--- src/rtl/intr_ctrl_pkg.sv ---
// Shared interrupt-controller definitions: source indices, FSM state type, priority encoder.
package intr_ctrl_pkg;

    localparam int INTR_COUNT   = 4;
    localparam int INTR_VIDEO   = 0;
    localparam int INTR_COPPER  = 1;
    localparam int INTR_BLIT    = 2;
    localparam int INTR_TIMER   = 3;

    typedef enum logic [1:0] {
        INTR_IDLE,
        INTR_ASSERT,
        INTR_HOLDOFF
    } intr_state_t;

    // Index of the lowest set bit (lowest index = highest priority); 0 when none set.
    function automatic logic [2:0] lowest_set(input logic [7:0] v);
        logic [2:0] idx;
        idx = 3'd0;
        for (int i = 7; i >= 0; i--) begin
            if (v[i]) idx = 3'(i);
        end
        return idx;
    endfunction

endpackage

--- src/rtl/intr_ctrl.sv ---
// Interrupt controller: pending status, mask, priority report and pulse/level bus line.
// All outputs registered (1-cycle latency); strobes are always accepted, no backpressure.
module intr_ctrl
    import intr_ctrl_pkg::*;
#(
    parameter int NUM_INTR       = INTR_COUNT,
    parameter int PULSE_CYCLES   = 8,
    parameter int HOLDOFF_CYCLES = 16
) (
    input  logic                        clk,
    input  logic                        reset_n_i,
    input  logic [NUM_INTR-1:0]         intr_signal_i,
    input  logic [NUM_INTR-1:0]         intr_force_i,
    input  logic [NUM_INTR-1:0]         intr_clear_i,
    input  logic [NUM_INTR-1:0]         intr_mask_i,
    input  logic                        level_mode_i,
    output logic [NUM_INTR-1:0]         intr_status_o,
    output logic                        intr_pending_o,
    output logic [$clog2(NUM_INTR)-1:0] intr_src_o,
    output logic                        bus_intr_o
);

    localparam int SW   = $clog2(NUM_INTR);
    localparam int MAXC = (PULSE_CYCLES > HOLDOFF_CYCLES) ? PULSE_CYCLES : HOLDOFF_CYCLES;
    localparam int CW   = $clog2(MAXC + 1);
    localparam logic [CW-1:0] PULSE_LOAD = CW'(PULSE_CYCLES - 1);
    localparam logic [CW-1:0] HOLD_LOAD  = CW'((HOLDOFF_CYCLES > 0) ? HOLDOFF_CYCLES - 1 : 0);

    intr_state_t           state;
    logic [CW-1:0]         cnt;
    logic                  retrig;
    logic [NUM_INTR-1:0]   mask_q;

    logic [NUM_INTR-1:0]   set_v;
    logic [NUM_INTR-1:0]   status_nx;
    logic [NUM_INTR-1:0]   new_evt;
    logic [NUM_INTR-1:0]   enabled_nx;
    logic                  any_evt;
    logic                  rearm;

    // Unmasking an already-pending source is treated as a fresh event.
    always_comb begin
        set_v      = intr_signal_i | intr_force_i;
        status_nx  = (intr_status_o | set_v) & ~intr_clear_i;
        new_evt    = (set_v & ~intr_status_o & ~intr_clear_i & intr_mask_i)
                   | (intr_mask_i & ~mask_q & intr_status_o & ~intr_clear_i);
        enabled_nx = status_nx & intr_mask_i;
        any_evt    = |new_evt;
        rearm      = (retrig | any_evt) & (|enabled_nx);
    end

    always_ff @(posedge clk or negedge reset_n_i) begin
        if (!reset_n_i) begin
            intr_status_o  <= '0;
            mask_q         <= '0;
            intr_pending_o <= 1'b0;
            intr_src_o     <= '0;
            bus_intr_o     <= 1'b0;
            state          <= INTR_IDLE;
            cnt            <= '0;
            retrig         <= 1'b0;
        end else begin
            intr_status_o  <= status_nx;
            mask_q         <= intr_mask_i;
            intr_pending_o <= |enabled_nx;
            intr_src_o     <= SW'(lowest_set(8'(enabled_nx)));

            if (level_mode_i) begin
                state      <= INTR_IDLE;
                cnt        <= '0;
                retrig     <= 1'b0;
                bus_intr_o <= |enabled_nx;
            end else begin
                case (state)
                    INTR_IDLE: begin
                        retrig <= 1'b0;
                        if (any_evt) begin
                            state      <= INTR_ASSERT;
                            cnt        <= PULSE_LOAD;
                            bus_intr_o <= 1'b1;
                        end else begin
                            bus_intr_o <= 1'b0;
                        end
                    end
                    INTR_ASSERT: begin
                        if (cnt != '0) begin
                            cnt        <= cnt - CW'(1);
                            bus_intr_o <= 1'b1;
                            retrig     <= retrig | any_evt;
                        end else if (HOLDOFF_CYCLES == 0) begin
                            // No holdoff window: the exit decision happens on this edge.
                            retrig <= 1'b0;
                            if (rearm) begin
                                cnt        <= PULSE_LOAD;
                                bus_intr_o <= 1'b1;
                            end else begin
                                state      <= INTR_IDLE;
                                bus_intr_o <= 1'b0;
                            end
                        end else begin
                            state      <= INTR_HOLDOFF;
                            cnt        <= HOLD_LOAD;
                            bus_intr_o <= 1'b0;
                            retrig     <= retrig | any_evt;
                        end
                    end
                    INTR_HOLDOFF: begin
                        if (cnt != '0) begin
                            cnt        <= cnt - CW'(1);
                            bus_intr_o <= 1'b0;
                            retrig     <= retrig | any_evt;
                        end else begin
                            retrig <= 1'b0;
                            if (rearm) begin
                                state      <= INTR_ASSERT;
                                cnt        <= PULSE_LOAD;
                                bus_intr_o <= 1'b1;
                            end else begin
                                state      <= INTR_IDLE;
                                bus_intr_o <= 1'b0;
                            end
                        end
                    end
                    default: begin
                        state      <= INTR_IDLE;
                        cnt        <= '0;
                        retrig     <= 1'b0;
                        bus_intr_o <= 1'b0;
                    end
                endcase
            end
        end
    end

endmodule

--- config.mk ---
export PLATFORM = asap7
export DESIGN_NAME = intr_ctrl
export DESIGN_NICKNAME = d
export VERILOG_FILES = /design/src/rtl/intr_ctrl_pkg.sv /design/src/rtl/intr_ctrl.sv
export SDC_FILE = /design/constraint.sdc
export NUM_CORES = 1
export LEC_CHECK = 0
export CAP_MARGIN = 15
export CELL_PAD_IN_SITES_DETAIL_PLACEMENT = 0
export CELL_PAD_IN_SITES_GLOBAL_PLACEMENT = 1
export CORE_MARGIN = 1
export CORE_UTILIZATION = 50
export CORNER = TC
export CTS_BUF_LIST = BUFx16f_ASAP7_75t_R
export DETAILED_ROUTE_END_ITERATION = 8
export DONT_BUFFER_PORTS = 1
export PLACE_DENSITY_LB_ADDON = 0.1
export SETUP_SLACK_MARGIN = 5.0
export SYNTH_ARGS = -nofsm -noshare
export SYNTH_HDL_FRONTEND = slang
export SYNTH_SLANG_ARGS = --single-unit
export TNS_END_PERCENT = 1
--- constraint.sdc ---
# times in ps, capacitances in fF
create_clock -name clk -period 919 [get_ports clk]
set_input_delay 91.9 -clock clk [delete_from_list [all_inputs] [get_ports clk]]
set_output_delay 91.9 -clock clk [all_outputs]
set_load 1 [all_outputs]
# Yosys cells after proc, flatten, opt, wreduce, memory -nomap -nowiden
# Index checks and enable logic that the tools add are counted.
[totals]
in_bits = 19
wordCells = 62
output_inout_bits = 8
reg_bits = 20
[op_classes]
bitwise_logic = 16
muxes = 25
n_eq_ne = 6
n_reduce_logical = 6
add_sub_neg = 1
[op_table]
columns = ["operator", "count"]
rows = [
  ["AND 4 bit", 8],
  ["two-way mux 5 bit", 5],
  ["two-way mux 2 bit", 8],
  ["case mux 5 bit (3 select lines)", 1],
  ["inverter 4 bit", 3],
  ["OR 4 bit", 3],
  ["!= test 3 bit (second input constant)", 3],
  ["two-way mux 1 bit", 8],
  ["OR reduction 4 bit", 2],
  ["case mux 2 bit (3 select lines)", 1],
  ["nonzero test 5 bit", 1],
  ["subtractor 5 x 1 -> 5 bit (second input constant)", 1],
  ["!= test 4 bit (second input constant)", 1],
  ["case mux 1 bit (3 select lines)", 1],
  ["AND reduction 3 bit", 1],
  ["== test 2 x 1 -> 1 bit (second input constant)", 1],
  ["== test 2 bit (second input constant)", 1],
  ["logical NOT 2 bit", 1],
  ["case mux 1 bit (2 select lines)", 1],
  ["AND reduction 2 bit", 1],
  ["AND 1 bit", 1],
  ["OR 1 bit", 1],
]

# Longest topological paths before layout
# Gate-level depths: netlist (run 1).
[depth]
depth_word = 12
ltp_mapped = 8
mapped_depth_nobuf = 6

# Worst setup path after synthesis (run 1)
# No wires, ideal clock.
[synth_path]
path_type = "in2reg"
start = "input intr_signal_i[2]"
end = "register cnt[3]"
t_arrival_ps = 317.0
path_buffers = 2
required_ps = 892.2
stages = 8
setup_time_ps = 26.8
path_slack_ps = 575.3
path_cell_list = "OR2x2 > OA211x2 > OR4x1 > BUFx6f > OR4x1 > BUFx6f > OA211x2 > OAI22x1"
[synth_via]
elab_chain_cells = 10
word_cells_on_any_way = 15
classes_between = "eq/ne (2); bitwise (10); reduce/logical (3)"
[synth_lines]
columns = ["item", "line", "text"]
rows = [
  ["start, declared", "intr_ctrl.sv:12", "input logic [NUM_INTR-1:0] intr_signal_i,"],
  ["OR 4 bit *", "intr_ctrl.sv:43", "set_v = intr_signal_i | intr_force_i;"],
  ["AND 4 bit (3 in series)", "intr_ctrl.sv:45", "new_evt = (set_v & ~intr_status_o & ~intr_clear_i & intr_mask_i)"],
  ["OR 4 bit", "intr_ctrl.sv:46", "| (intr_mask_i & ~mask_q & intr_status_o & ~intr_clear_i);"],
  ["OR reduction 4 bit", "intr_ctrl.sv:48", "any_evt = |new_evt;"],
  ["OR 1 bit", "intr_ctrl.sv:49", "rearm = (retrig | any_evt) & (|enabled_nx);"],
  ["AND 1 bit", "intr_ctrl.sv:49", ""],
  ["!= test 4 bit (no line)", "-", ""],
  ["AND reduction 2 bit (no line) *", "-", ""],
  ["end signal, assigned", "intr_ctrl.sv:87", "cnt <= cnt - CW'(1);"],
  ["end signal, assigned", "intr_ctrl.sv:109", "cnt <= cnt - CW'(1);"],
  ["end, declared", "intr_ctrl.sv:30", "logic [CW-1:0] cnt;"],
]
# Mark *: on every way between the ends. The rest lies on a longest branch, timed or not.
# A chain may end at the register's enable or synchronous reset.

# Worst setup path after layout (run 1)
[layout_path]
start = "register cnt[0]"
end = "register cnt[3]"
[layout_via]
elab_chain_cells = 4
word_cells_on_any_way = 8
classes_between = "add/sub (1); eq/ne (1); mux (4); reduce/logical (2)"
[layout_lines]
columns = ["item", "line", "text"]
rows = [
  ["subtractor 5 x 1 -> 5 bit or nonzero test 5 bit (tied branches)", "-", ""],
  ["two-way mux 5 bit, on equally long branches", "intr_ctrl.sv:108, intr_ctrl.sv:86", ""],
  ["case mux 5 bit (3 select lines)", "intr_ctrl.sv:74", "case (state)"],
  ["two-way mux 5 bit", "intr_ctrl.sv:68", "if (level_mode_i) begin"],
]
# Parallel ways exist; a longest one is shown, timed or not.

==> results.sh, run 1 <==
export IMPL_placementRows=21
export IMPL_cp_start_kind="register"
export IMPL_synth_seq_cells=20
export IMPL_cp_slowest_cell="DFFASRHQNx1"
export IMPL_grt_max_degree=21
export IMPL_clk_pin_slew_ps=10
export IMPL_status="finished, final reports clean"
export IMPL_grt_usage_pct=6.12
export IMPL_synth_top_cell_area_share_pct=43.8
export IMPL_synth_yosys_seq_area_share_pct=43.8
export IMPL_ys_warn_count=1
export IMPL_drtIter0Drc=33
export IMPL_clock_power_share_pct=38.3
export IMPL_crit_arrival_ps=356
export IMPL_wl_m3_um=115
export IMPL_ant_nets=0
export IMPL_first_global_vias=1122
export IMPL_grt_pass1_wl_um=479
export IMPL_swShare_pct=31.8
export IMPL_net_switching_power_w=0.0000277
export IMPL_syn_area_um2=17.3
export IMPL_synthTopCellsByArea="DFFASRHQNx1 (44%), AOI21x1 (7.4%), INVx1 (4.8%)"
export IMPL_fmax_mhz=2930
export IMPL_top_layer="M5"
export IMPL_dpl_hpwl_um=214
export IMPL_cts_tree="done"
export IMPL_worst_slew_pin_slew_ps=86.8
export IMPL_via_per_inst=6.23
export IMPL_worstSetupEndpointType="register"
export IMPL_period_needed_ps=342
export IMPL_wl_per_cell_um=1.50
export IMPL_ctsHoldBuffers=0
export IMPL_num_vias=1133
export IMPL_io_buffers=0
export IMPL_die_h_um=7.89
export IMPL_fin_nets=160
export IMPL_vdd_drop_max_uv=2670
export IMPL_critPathBufInv=0
export IMPL_cts_buffers=3
export IMPL_place_ws_ps=556
export IMPL_stdcell_count=182
export IMPL_dp_cells=178
export IMPL_place_gp_congestion=0.530
export IMPL_yosysTopAreaCell="DFFASRHQNx1"
export IMPL_power_w=0.0000871
export IMPL_wl_m4_um=28
export IMPL_slowest_delay_ps=86
export IMPL_first_pass_iters=2
export IMPL_synthDistinctLibCells=27
export IMPL_cts_resized=0
export IMPL_ctsRootBufferMaster="BUFx16f"
export IMPL_post_route_drc_count=0
export IMPL_hp_class="in2async"
export IMPL_drv_cap=0
export IMPL_fin_hold_ws_ps=31.5
export IMPL_seqPwrFrac_pct=37.1
export IMPL_power_leakage_nw=11.6
export IMPL_htreeDepth=1
export IMPL_start_util_pct=52.4
export IMPL_clock_sinks=20
export IMPL_crit_required_ps=934
export IMPL_fin_crit_sh_pct=37.2
export IMPL_critPathTopFamily="simple AND/OR/NAND/NOR gates"
export IMPL_p_int_w=0.0000594
export IMPL_n_antenna_cell=0
export IMPL_area_delta_synth_final_pct=13.9
export IMPL_crit_path_cell_trace="AND5x2 > AND4x1 > AOI21x1 > OR3x1 > OA211x2 > OAI22x1"
export IMPL_clk_path_buf_depth=2
export IMPL_clock_latency_ps=37
export IMPL_io_pins=27
export IMPL_setup_viol=0
export IMPL_crit_type="reg2reg"
export IMPL_core_area_um2=33.1
export IMPL_p_per_area_nw_per_um2=4420
export IMPL_synthCells=124
export IMPL_drt_wl_total_um=273
export IMPL_dieWidth_um=7.89
export IMPL_slew_violations=0
export IMPL_grt_setup_unrepaired="no"
export IMPL_dieArea_um2=62.2
export IMPL_finalSetupTns_ps=0
export IMPL_worst_slack_ps=577
export IMPL_final_hold_violation_count=0
export IMPL_power_frac_comb_pct=24.6
export IMPL_skew_ps=1.93
export IMPL_grt_ovfl_total=0
export IMPL_wl_m2_um=109
export IMPL_slew_headroom_pct=72.9
export IMPL_syn_avg_cell_area_um2=0.140
export IMPL_cts_setup_buffers=0
export IMPL_drive_above_1_share_pct=15.0
export IMPL_critPathMaxFanout=10
[final cells by class]
class                      count  area [µm²]
fill                         192        13.3
multi-input combinational     76        8.12
sequential                    20        7.58
tap                           42        1.22
clock buffer                   3       0.962
inverter                      20       0.889
tie                           20       0.875
clock inverter                 1      0.0729
[synth_stat cells, drive strengths merged]
master,instances
BUF,7
AO221,1
DFFASRHQN,20
OR3,6
INV,20
AND4,3
OR4,6
AO22,1
OA211,4
NOR2,9
AOI211,3
NAND2,5
AND3,5
AOI21,11
TIEHI,1
AND2,3
AND5,3
AO21,3
AO32,2
NAND3,2
OA21,1
OAI22,1
OR2,7
[per-stage QoR]
stage / utilization (%) / cell area (µm²)
after global routing: 59.7 / 19.7
after floorplan: - / 18.2
after detailed placement: 56.5 / 18.7
after global placement: 56.5 / 18.7
final: 59.7 / 19.7
after CTS: 59.7 / 19.7
[power by group through the flow]
stage	logic, W	registers, W	clock network, W
2_1_floorplan	0.0000240	0.0000295	0
3_3_place_gp	0.0000214	0.0000327	0
3_5_place_dp	0.0000212	0.0000327	0
4_1_cts	0.0000213	0.0000324	0.0000337
5_1_grt	0.0000225	0.0000329	0.0000345
6_report	0.0000214	0.0000323	0.0000334
[state kept, by name, indices dropped and copies added (netlist names)]
register        flops
bus_intr_o          1
cnt                 5
intr_pending_o      1
intr_src_o          2
intr_status_o       4
mask_q              4
retrig              1
state               2
[layout by cell type, fill, tap and decap left out, types with 4 or more instances in the layout]
master / count
OR4x1: 6
INVx1: 19
OR2x2: 7
OR3x1: 6
DFFASRHQNx1: 20
NAND2x1: 5
OA211x2: 4
NOR2x1: 9
AND3x1: 5
TIEHIx1: 20
AOI21x1: 11
[layer usage]
layer / vias up / global-route usage (%)
M7: - / 0
M6: 0 / 0
M5: 0 / 3.60
M4: 17 / 2.36
M3: 63 / 10.5
M2: 616 / 14.1
M1: 437 / -
[worst paths after layout]
path	slack, ps	startpoint	cells after the start	end
hold / removal	32	reset_n_i	0	intr_status_o[1]
max in group asynchronous	874	reset_n_i	0	cnt[1]
hold reg to reg	66	cnt[4]	1	cnt[4]
setup reg to reg	577	cnt[0]	6	cnt[3]
min in group clk	42	intr_mask_i[3]	0	mask_q[3]
setup / recovery	577	cnt[0]	6	cnt[3]
[logic make-up after synthesis]
| family | count (synthesis) | share of synthesized area, % |
|---|---|---|
| AO/OA/AOI/OAI | 27 | 19.0 |
| AND/OR/NAND/NOR | 49 | 27.9 |
| flip-flops | 20 | 43.8 |
| other | 1 | 0.253 |
| buffers and inverters | 27 | 9.09 |
No activity file was read; power rests on OpenSTA's default activity.
==> run 2: changes to the inputs <==
--- a/config.mk
+++ b/config.mk
@@ -9,7 +9,7 @@
 export CELL_PAD_IN_SITES_DETAIL_PLACEMENT = 0
 export CELL_PAD_IN_SITES_GLOBAL_PLACEMENT = 1
 export CORE_MARGIN = 1
-export CORE_UTILIZATION = 50
+export CORE_UTILIZATION = 44
 export CORNER = TC
 export CTS_BUF_LIST = BUFx16f_ASAP7_75t_R
 export DETAILED_ROUTE_END_ITERATION = 8
==> constraint.sdc (replaced) <==
# times in ps, capacitances in fF
create_clock -name clk -period 300 [get_ports clk]
set_input_delay 30 -clock clk [delete_from_list [all_inputs] [get_ports clk]]
set_output_delay 30 -clock clk [all_outputs]
set_load 1 [all_outputs]
==> run 2 against run 1 <==
Compared with the run above: cell count grew 21%; clock skew shrank 0.26 ps; global-route usage grew 0.52 points; setup slack lost 570 ps; clock-buffer cell count is the same; design area grew 17%; clock power grew to 2.9 times the previous value; routed wire length grew 22%; die area grew 10%; power grew to 3.4 times the previous value.
==> results.sh, run 2 (synthesis gave the netlist of run 1 again) <==
export IMPL_placementRows=22
export IMPL_grt_ovfl_total=0
export IMPL_r2r_end="cnt[0]"
export IMPL_drt_wl_total_um=332
export IMPL_fmax_mhz=3460
export IMPL_cts_tree="done"
export IMPL_wl_m3_um=171
export IMPL_status="finished, final reports clean"
export IMPL_clock_latency_ps=36
export IMPL_dieArea_um2=68.5
export IMPL_min_from="intr_force_i[1]"
export IMPL_dpl_hpwl_um=267
export IMPL_core_area_um2=36.9
export IMPL_drtIter0Drc=15
export IMPL_top_register="cnt"
export IMPL_crit_required_ps=319
export IMPL_first_global_vias=1328
export IMPL_cts_buffers=3
export IMPL_whs_endpoint="intr_status_o[1]"
export IMPL_ctsRootBufferMaster="BUFx16f"
export IMPL_io_buffers=0
export IMPL_crit_type="reg2reg"
export IMPL_final_hold_violation_count=0
export IMPL_worst_slew_pin_slew_ps=87.3
export IMPL_dieWidth_um=8.27
export IMPL_first_pass_iters=2
export IMPL_start_util_pct=47.0
export IMPL_power_leakage_nw=16.2
export IMPL_layout_commonest_cell="BUFx3"
export IMPL_grt_max_degree=21
export IMPL_layout_common_cells="BUFx3 (23), DFFASRHQNx1 (20), TIEHIx1 (20)"
export IMPL_worstSetupEndpointType="register"
export IMPL_grt_pass1_wl_um=567
export IMPL_worst_r2r_startpoint="cnt[1]"
export IMPL_die_h_um=8.27
export IMPL_period_needed_ps=289
export IMPL_setup_viol=0
export IMPL_io_pins=27
export IMPL_vdd_drop_max_uv=4860
export IMPL_grt_usage_pct=6.64
export IMPL_num_vias=1313
export IMPL_regToRegSetupSlack_ps=11
export IMPL_ant_nets=0
export IMPL_skew_ps=1.67
export IMPL_critPathMaxFanout=6
export IMPL_wl_m4_um=36
export IMPL_clock_sinks=20
export IMPL_worst_r2r_cell_count=8
export IMPL_fin_nets=198
export IMPL_top_regs="cnt (5), intr_status_o (4), mask_q (4)"
export IMPL_clk_path_buf_depth=2
export IMPL_post_route_drc_count=0
export IMPL_place_gp_congestion=0.516
export IMPL_hp_class="in2reg"
export IMPL_via_per_inst=5.94
export IMPL_drive_above_1_share_pct=33.9
export IMPL_slew_headroom_pct=72.7
export IMPL_whs_path_depth=2
export IMPL_cp_start_kind="register"
export IMPL_wl_m2_um=109
export IMPL_crit_arrival_ps=308
export IMPL_wl_per_cell_um=1.50
export IMPL_finalSetupTns_ps=0
export IMPL_fin_crit_sh_pct=96.4
export IMPL_largest_register_ffs=5
export IMPL_drv_cap=0
export IMPL_post_route_util_pct=62.3
export IMPL_n_antenna_cell=0
export IMPL_slew_violations=0
export IMPL_clk_pin_slew_ps=10
export IMPL_grt_setup_unrepaired="no"
export IMPL_area_delta_synth_final_pct=32.7
export IMPL_p_per_area_nw_per_um2=13000
export IMPL_htreeDepth=1
export IMPL_fin_hold_ws_ps=1.58
-- run 2: cell types whose count changed in the layout (fill, tap and decap cells not counted) --
cell    before  now
BUFx3        0   23
BUFx2        0   13
BUFx6f       0    2
INVx3        1    0
OR3x1        6    5
OR3x2        0    1
OR4x1        6    5
OR4x2        0    1
-- run 2: timing repair --
item,4_1_cts,5_1_grt
cloned,0,0
endpoints found under the setup margin,3,4
hold buffers,13,0
hold endpoints to repair,29,0
pin swaps,1,4
resized for setup,0,4
setup buffers,2,1
-- run 2: area by class of cell --
type / instances / area (µm²)
clock buffers: 3 / 0.962
fillers: 207 / 13.9
inverters: 20 / 0.889
multi-input cells: 76 / 8.15
flip-flops and latches: 20 / 7.58
well taps: 44 / 1.28
tie cells: 20 / 0.875
repair buffers: 38 / 3.25
-- run 2: worst max-delay path by stage --
stage / start / end / slack, ps
after floorplan: cnt[0] / cnt[3] / -7
after global placement: cnt[1] / cnt[3] / 2
after detailed placement: cnt[1] / cnt[3] / -0.2
after CTS: cnt[0] / cnt[0] / 5
after global routing: intr_status_o[2] / cnt[0] / 5
final: cnt[1] / cnt[0] / 11
-- run 2: stage by stage --
stage / std cells / cell area, µm² / total power, W / setup WS [ps]
4_1_cts: 220 / 22.8 / 0.000296 / 5.43
2_1_floorplan: 143 / 18.2 / 0.000164 / -6.86
6_report: 221 / 23.0 / 0.000298 / 10.7
5_1_grt: 221 / 23.0 / 0.000307 / 5.00
3_3_place_gp: 202 / 20.7 / 0.000186 / 2.40
3_5_place_dp: 202 / 20.7 / 0.000187 / -0.163
-- run 2: worst max-delay path, cell delays in order, from the launching register on --
cell and delay, ps:
DFFASRHQNx1 65, AND5x2 45, AND4x1 35, AOI21x1 11, OR3x2 45, BUFx6f 23, BUFx6f 17, AOI21x1 12
OR4x1 19
-- run 2: power by group --
group,leakage (nW),switching (W),internal [W],total [W]
Combinational,11.3,0.0000510,0.0000596,0.000111
Clock,1.53,0.0000288,0.0000692,0.0000980
Sequential,3.40,0.0000111,0.0000783,0.0000893
-- run 2: per-layer routing --
metal / global-route usage [%] / part of all wire, %
M2: 11.9 / 33
M3: 14.8 / 52
M4: 2.70 / 11
M5: 2.77 / 3.9
M6: 0 / 0
M7: 0 / 0
==> run 3: changes to the inputs <==
--- a/config.mk
+++ b/config.mk
@@ -15,6 +15,7 @@
 export DETAILED_ROUTE_END_ITERATION = 8
 export DONT_BUFFER_PORTS = 1
 export PLACE_DENSITY_LB_ADDON = 0.1
+export REMOVE_ABC_BUFFERS = 1
 export SETUP_SLACK_MARGIN = 5.0
 export SYNTH_ARGS = -nofsm -noshare
 export SYNTH_HDL_FRONTEND = slang
==> run 3 against run 2 <==
Compared with the run above: maximum frequency decreased by 0.89%; non-clock buffer count fell by 4; clock-buffer cell count unchanged; critical path depth shrank 1; worst hold slack got worse by 0.46 ps; global-route usage fell by 0.53 points; combinational power shrank 9%; critical path type unchanged; largest power group is now clock.
==> results.sh, run 3 (synthesis gave the netlist of run 1 again) <==
export IMPL_cp_start_kind="register"
export IMPL_p_int_w=0.000201
export IMPL_dieArea_um2=68.5
export IMPL_finalSetupTns_ps=0
export IMPL_first_pass_iters=2
export IMPL_via_per_inst=5.86
export IMPL_num_vias=1278
export IMPL_ctsRootBufferMaster="BUFx16f"
export IMPL_worstSetupEndpointType="register"
export IMPL_grt_max_degree=21
export IMPL_fmax_mhz=3430
export IMPL_grt_pass1_wl_um=519
export IMPL_dpl_hpwl_um=243
export IMPL_grt_ovfl_total=0
export IMPL_seqPwrFrac_pct=30.2
export IMPL_regToRegSetupSlack_ps=8
export IMPL_worst_r2r_startpoint="intr_status_o[2]"
export IMPL_fin_hold_ws_ps=1.12
export IMPL_slowest_delay_ps=61
export IMPL_io_buffers=0
export IMPL_cts_tree="done"
export IMPL_status="finished, final reports clean"
export IMPL_worst_r2r_cell_count=7
export IMPL_cp_slowest_cell="DFFASRHQNx1"
export IMPL_clock_sinks=20
export IMPL_htreeDepth=1
export IMPL_whs_endpoint="intr_status_o[3]"
export IMPL_p_per_area_nw_per_um2=12900
export IMPL_slew_violations=0
export IMPL_grt_setup_unrepaired="yes"
export IMPL_skew_ps=1.46
export IMPL_cts_buffers=3
export IMPL_layout_common_cells="DFFASRHQNx1 (20), TIEHIx1 (20), BUFx3 (20)"
export IMPL_timing_critical_path_from="intr_status_o[2]"
export IMPL_drtIter0Drc=38
export IMPL_n_antenna_cell=0
export IMPL_critPathTopFamily="simple AND/OR/NAND/NOR gates"
export IMPL_worst_slew_pin_slew_ps=87.5
export IMPL_critPathBufInv=2
export IMPL_swShare_pct=31.4
export IMPL_post_route_drc_count=0
export IMPL_first_global_vias=1228
export IMPL_worst_slack_ps=8.06
export IMPL_crit_required_ps=331
export IMPL_crit_type="reg2reg"
export IMPL_place_ws_ps=7.44
export IMPL_clk_pin_slew_ps=11
export IMPL_dieWidth_um=8.27
export IMPL_wl_per_cell_um=1.41
export IMPL_num_fill_cells=209
export IMPL_post_route_util_pct=61.4
export IMPL_top_register="cnt"
export IMPL_placementRows=22
export IMPL_clock_power_share_pct=35.1
export IMPL_drive_above_1_share_pct=32.2
export IMPL_place_gp_congestion=0.541
export IMPL_slew_headroom_pct=72.7
export IMPL_io_pins=27
export IMPL_r2r_end="cnt[0]"
export IMPL_area_delta_synth_final_pct=30.7
export IMPL_largest_register_ffs=5
export IMPL_grt_usage_pct=6.11
export IMPL_setup_viol=0
export IMPL_whs_path_depth=2
export IMPL_min_from="intr_clear_i[3]"
export IMPL_drt_wl_total_um=307
export IMPL_top_regs="cnt (5), intr_status_o (4), mask_q (4)"
export IMPL_power_frac_comb_pct=34.6
export IMPL_drv_cap=0
export IMPL_critPathMaxFanout=9
export IMPL_core_area_um2=36.9
export IMPL_clock_latency_ps=37
export IMPL_period_needed_ps=292
export IMPL_stdcell_count=218
export IMPL_crit_arrival_ps=323
export IMPL_fin_nets=194
export IMPL_final_hold_violation_count=0
export IMPL_hp_class="in2reg"
export IMPL_fin_crit_sh_pct=97.3
export IMPL_power_leakage_nw=15.7
export IMPL_dp_cells=201
export IMPL_net_switching_power_w=0.0000916
export IMPL_clk_path_buf_depth=2
export IMPL_start_util_pct=47.0
export IMPL_cts_setup_buffers=0
export IMPL_vdd_drop_max_uv=5040
export IMPL_crit_path_cell_trace="INVx2 > OA211x2 > OR4x1 > OR4x1 > BUFx6f > AND5x1 > OR4x1"
export IMPL_cpMostUsedCell="OR4x1"
export IMPL_die_h_um=8.27
export IMPL_ant_nets=0
## run 3: cell count changes in the layout (fill, tap and decap cells not counted), sizes merged
cell,previous run,this run
BUF,41,37
INV,20,21
## run 3: power groups by stage
stage               logic (W)  clock network (W)  registers (W)
detailed placement  0.0000960                  0      0.0000896
finish               0.000101           0.000103      0.0000883
floorplan           0.0000602                  0      0.0000973
CTS                  0.000101           0.000104      0.0000885
global route         0.000106           0.000106      0.0000896
global placement    0.0000958                  0      0.0000892
## run 3: per-layer routing
layer	wire length, µm	GRT usage (%)	share of wire, %
M2	122	13.8	40
M7	0	0	0
M6	0	0	0
M5	14	3.09	4.6
M3	138	10.9	45
M4	31	2.46	10
## run 3: final cells by class
type	count	area (µm²)	area share, %
clock buffers	3	0.962	4.25
clock inverters	1	0.0729	0.322
inverters	20	0.889	3.93
multi-input cells	76	8.14	35.9
flip-flops and latches	20	7.58	33.5
well taps	44	1.28	5.67
tie cells	20	0.875	3.86
repair buffers	34	2.84	12.6
## run 3: how the worst max path moves through the flow
stage | to | cells after the start
global route | cnt[0] | 7
global placement | cnt[0] | 7
finish | cnt[0] | 7
CTS | cnt[1] | 7
detailed placement | cnt[3] | 6
floorplan | cnt[3] | 6
## run 3: through the flow
stage	power [W]	instance area (µm²)
finish	0.000292	22.6
global route	0.000302	22.6
CTS	0.000294	22.6
detailed placement	0.000186	20.6
global placement	0.000185	20.6
floorplan	0.000158	17.5
## run 3: timing repair
item                       CTS  global route
setup endpoints to repair    0             3
gates resized for setup      0             1
hold buffers                13             0
hold endpoints to repair    29             0
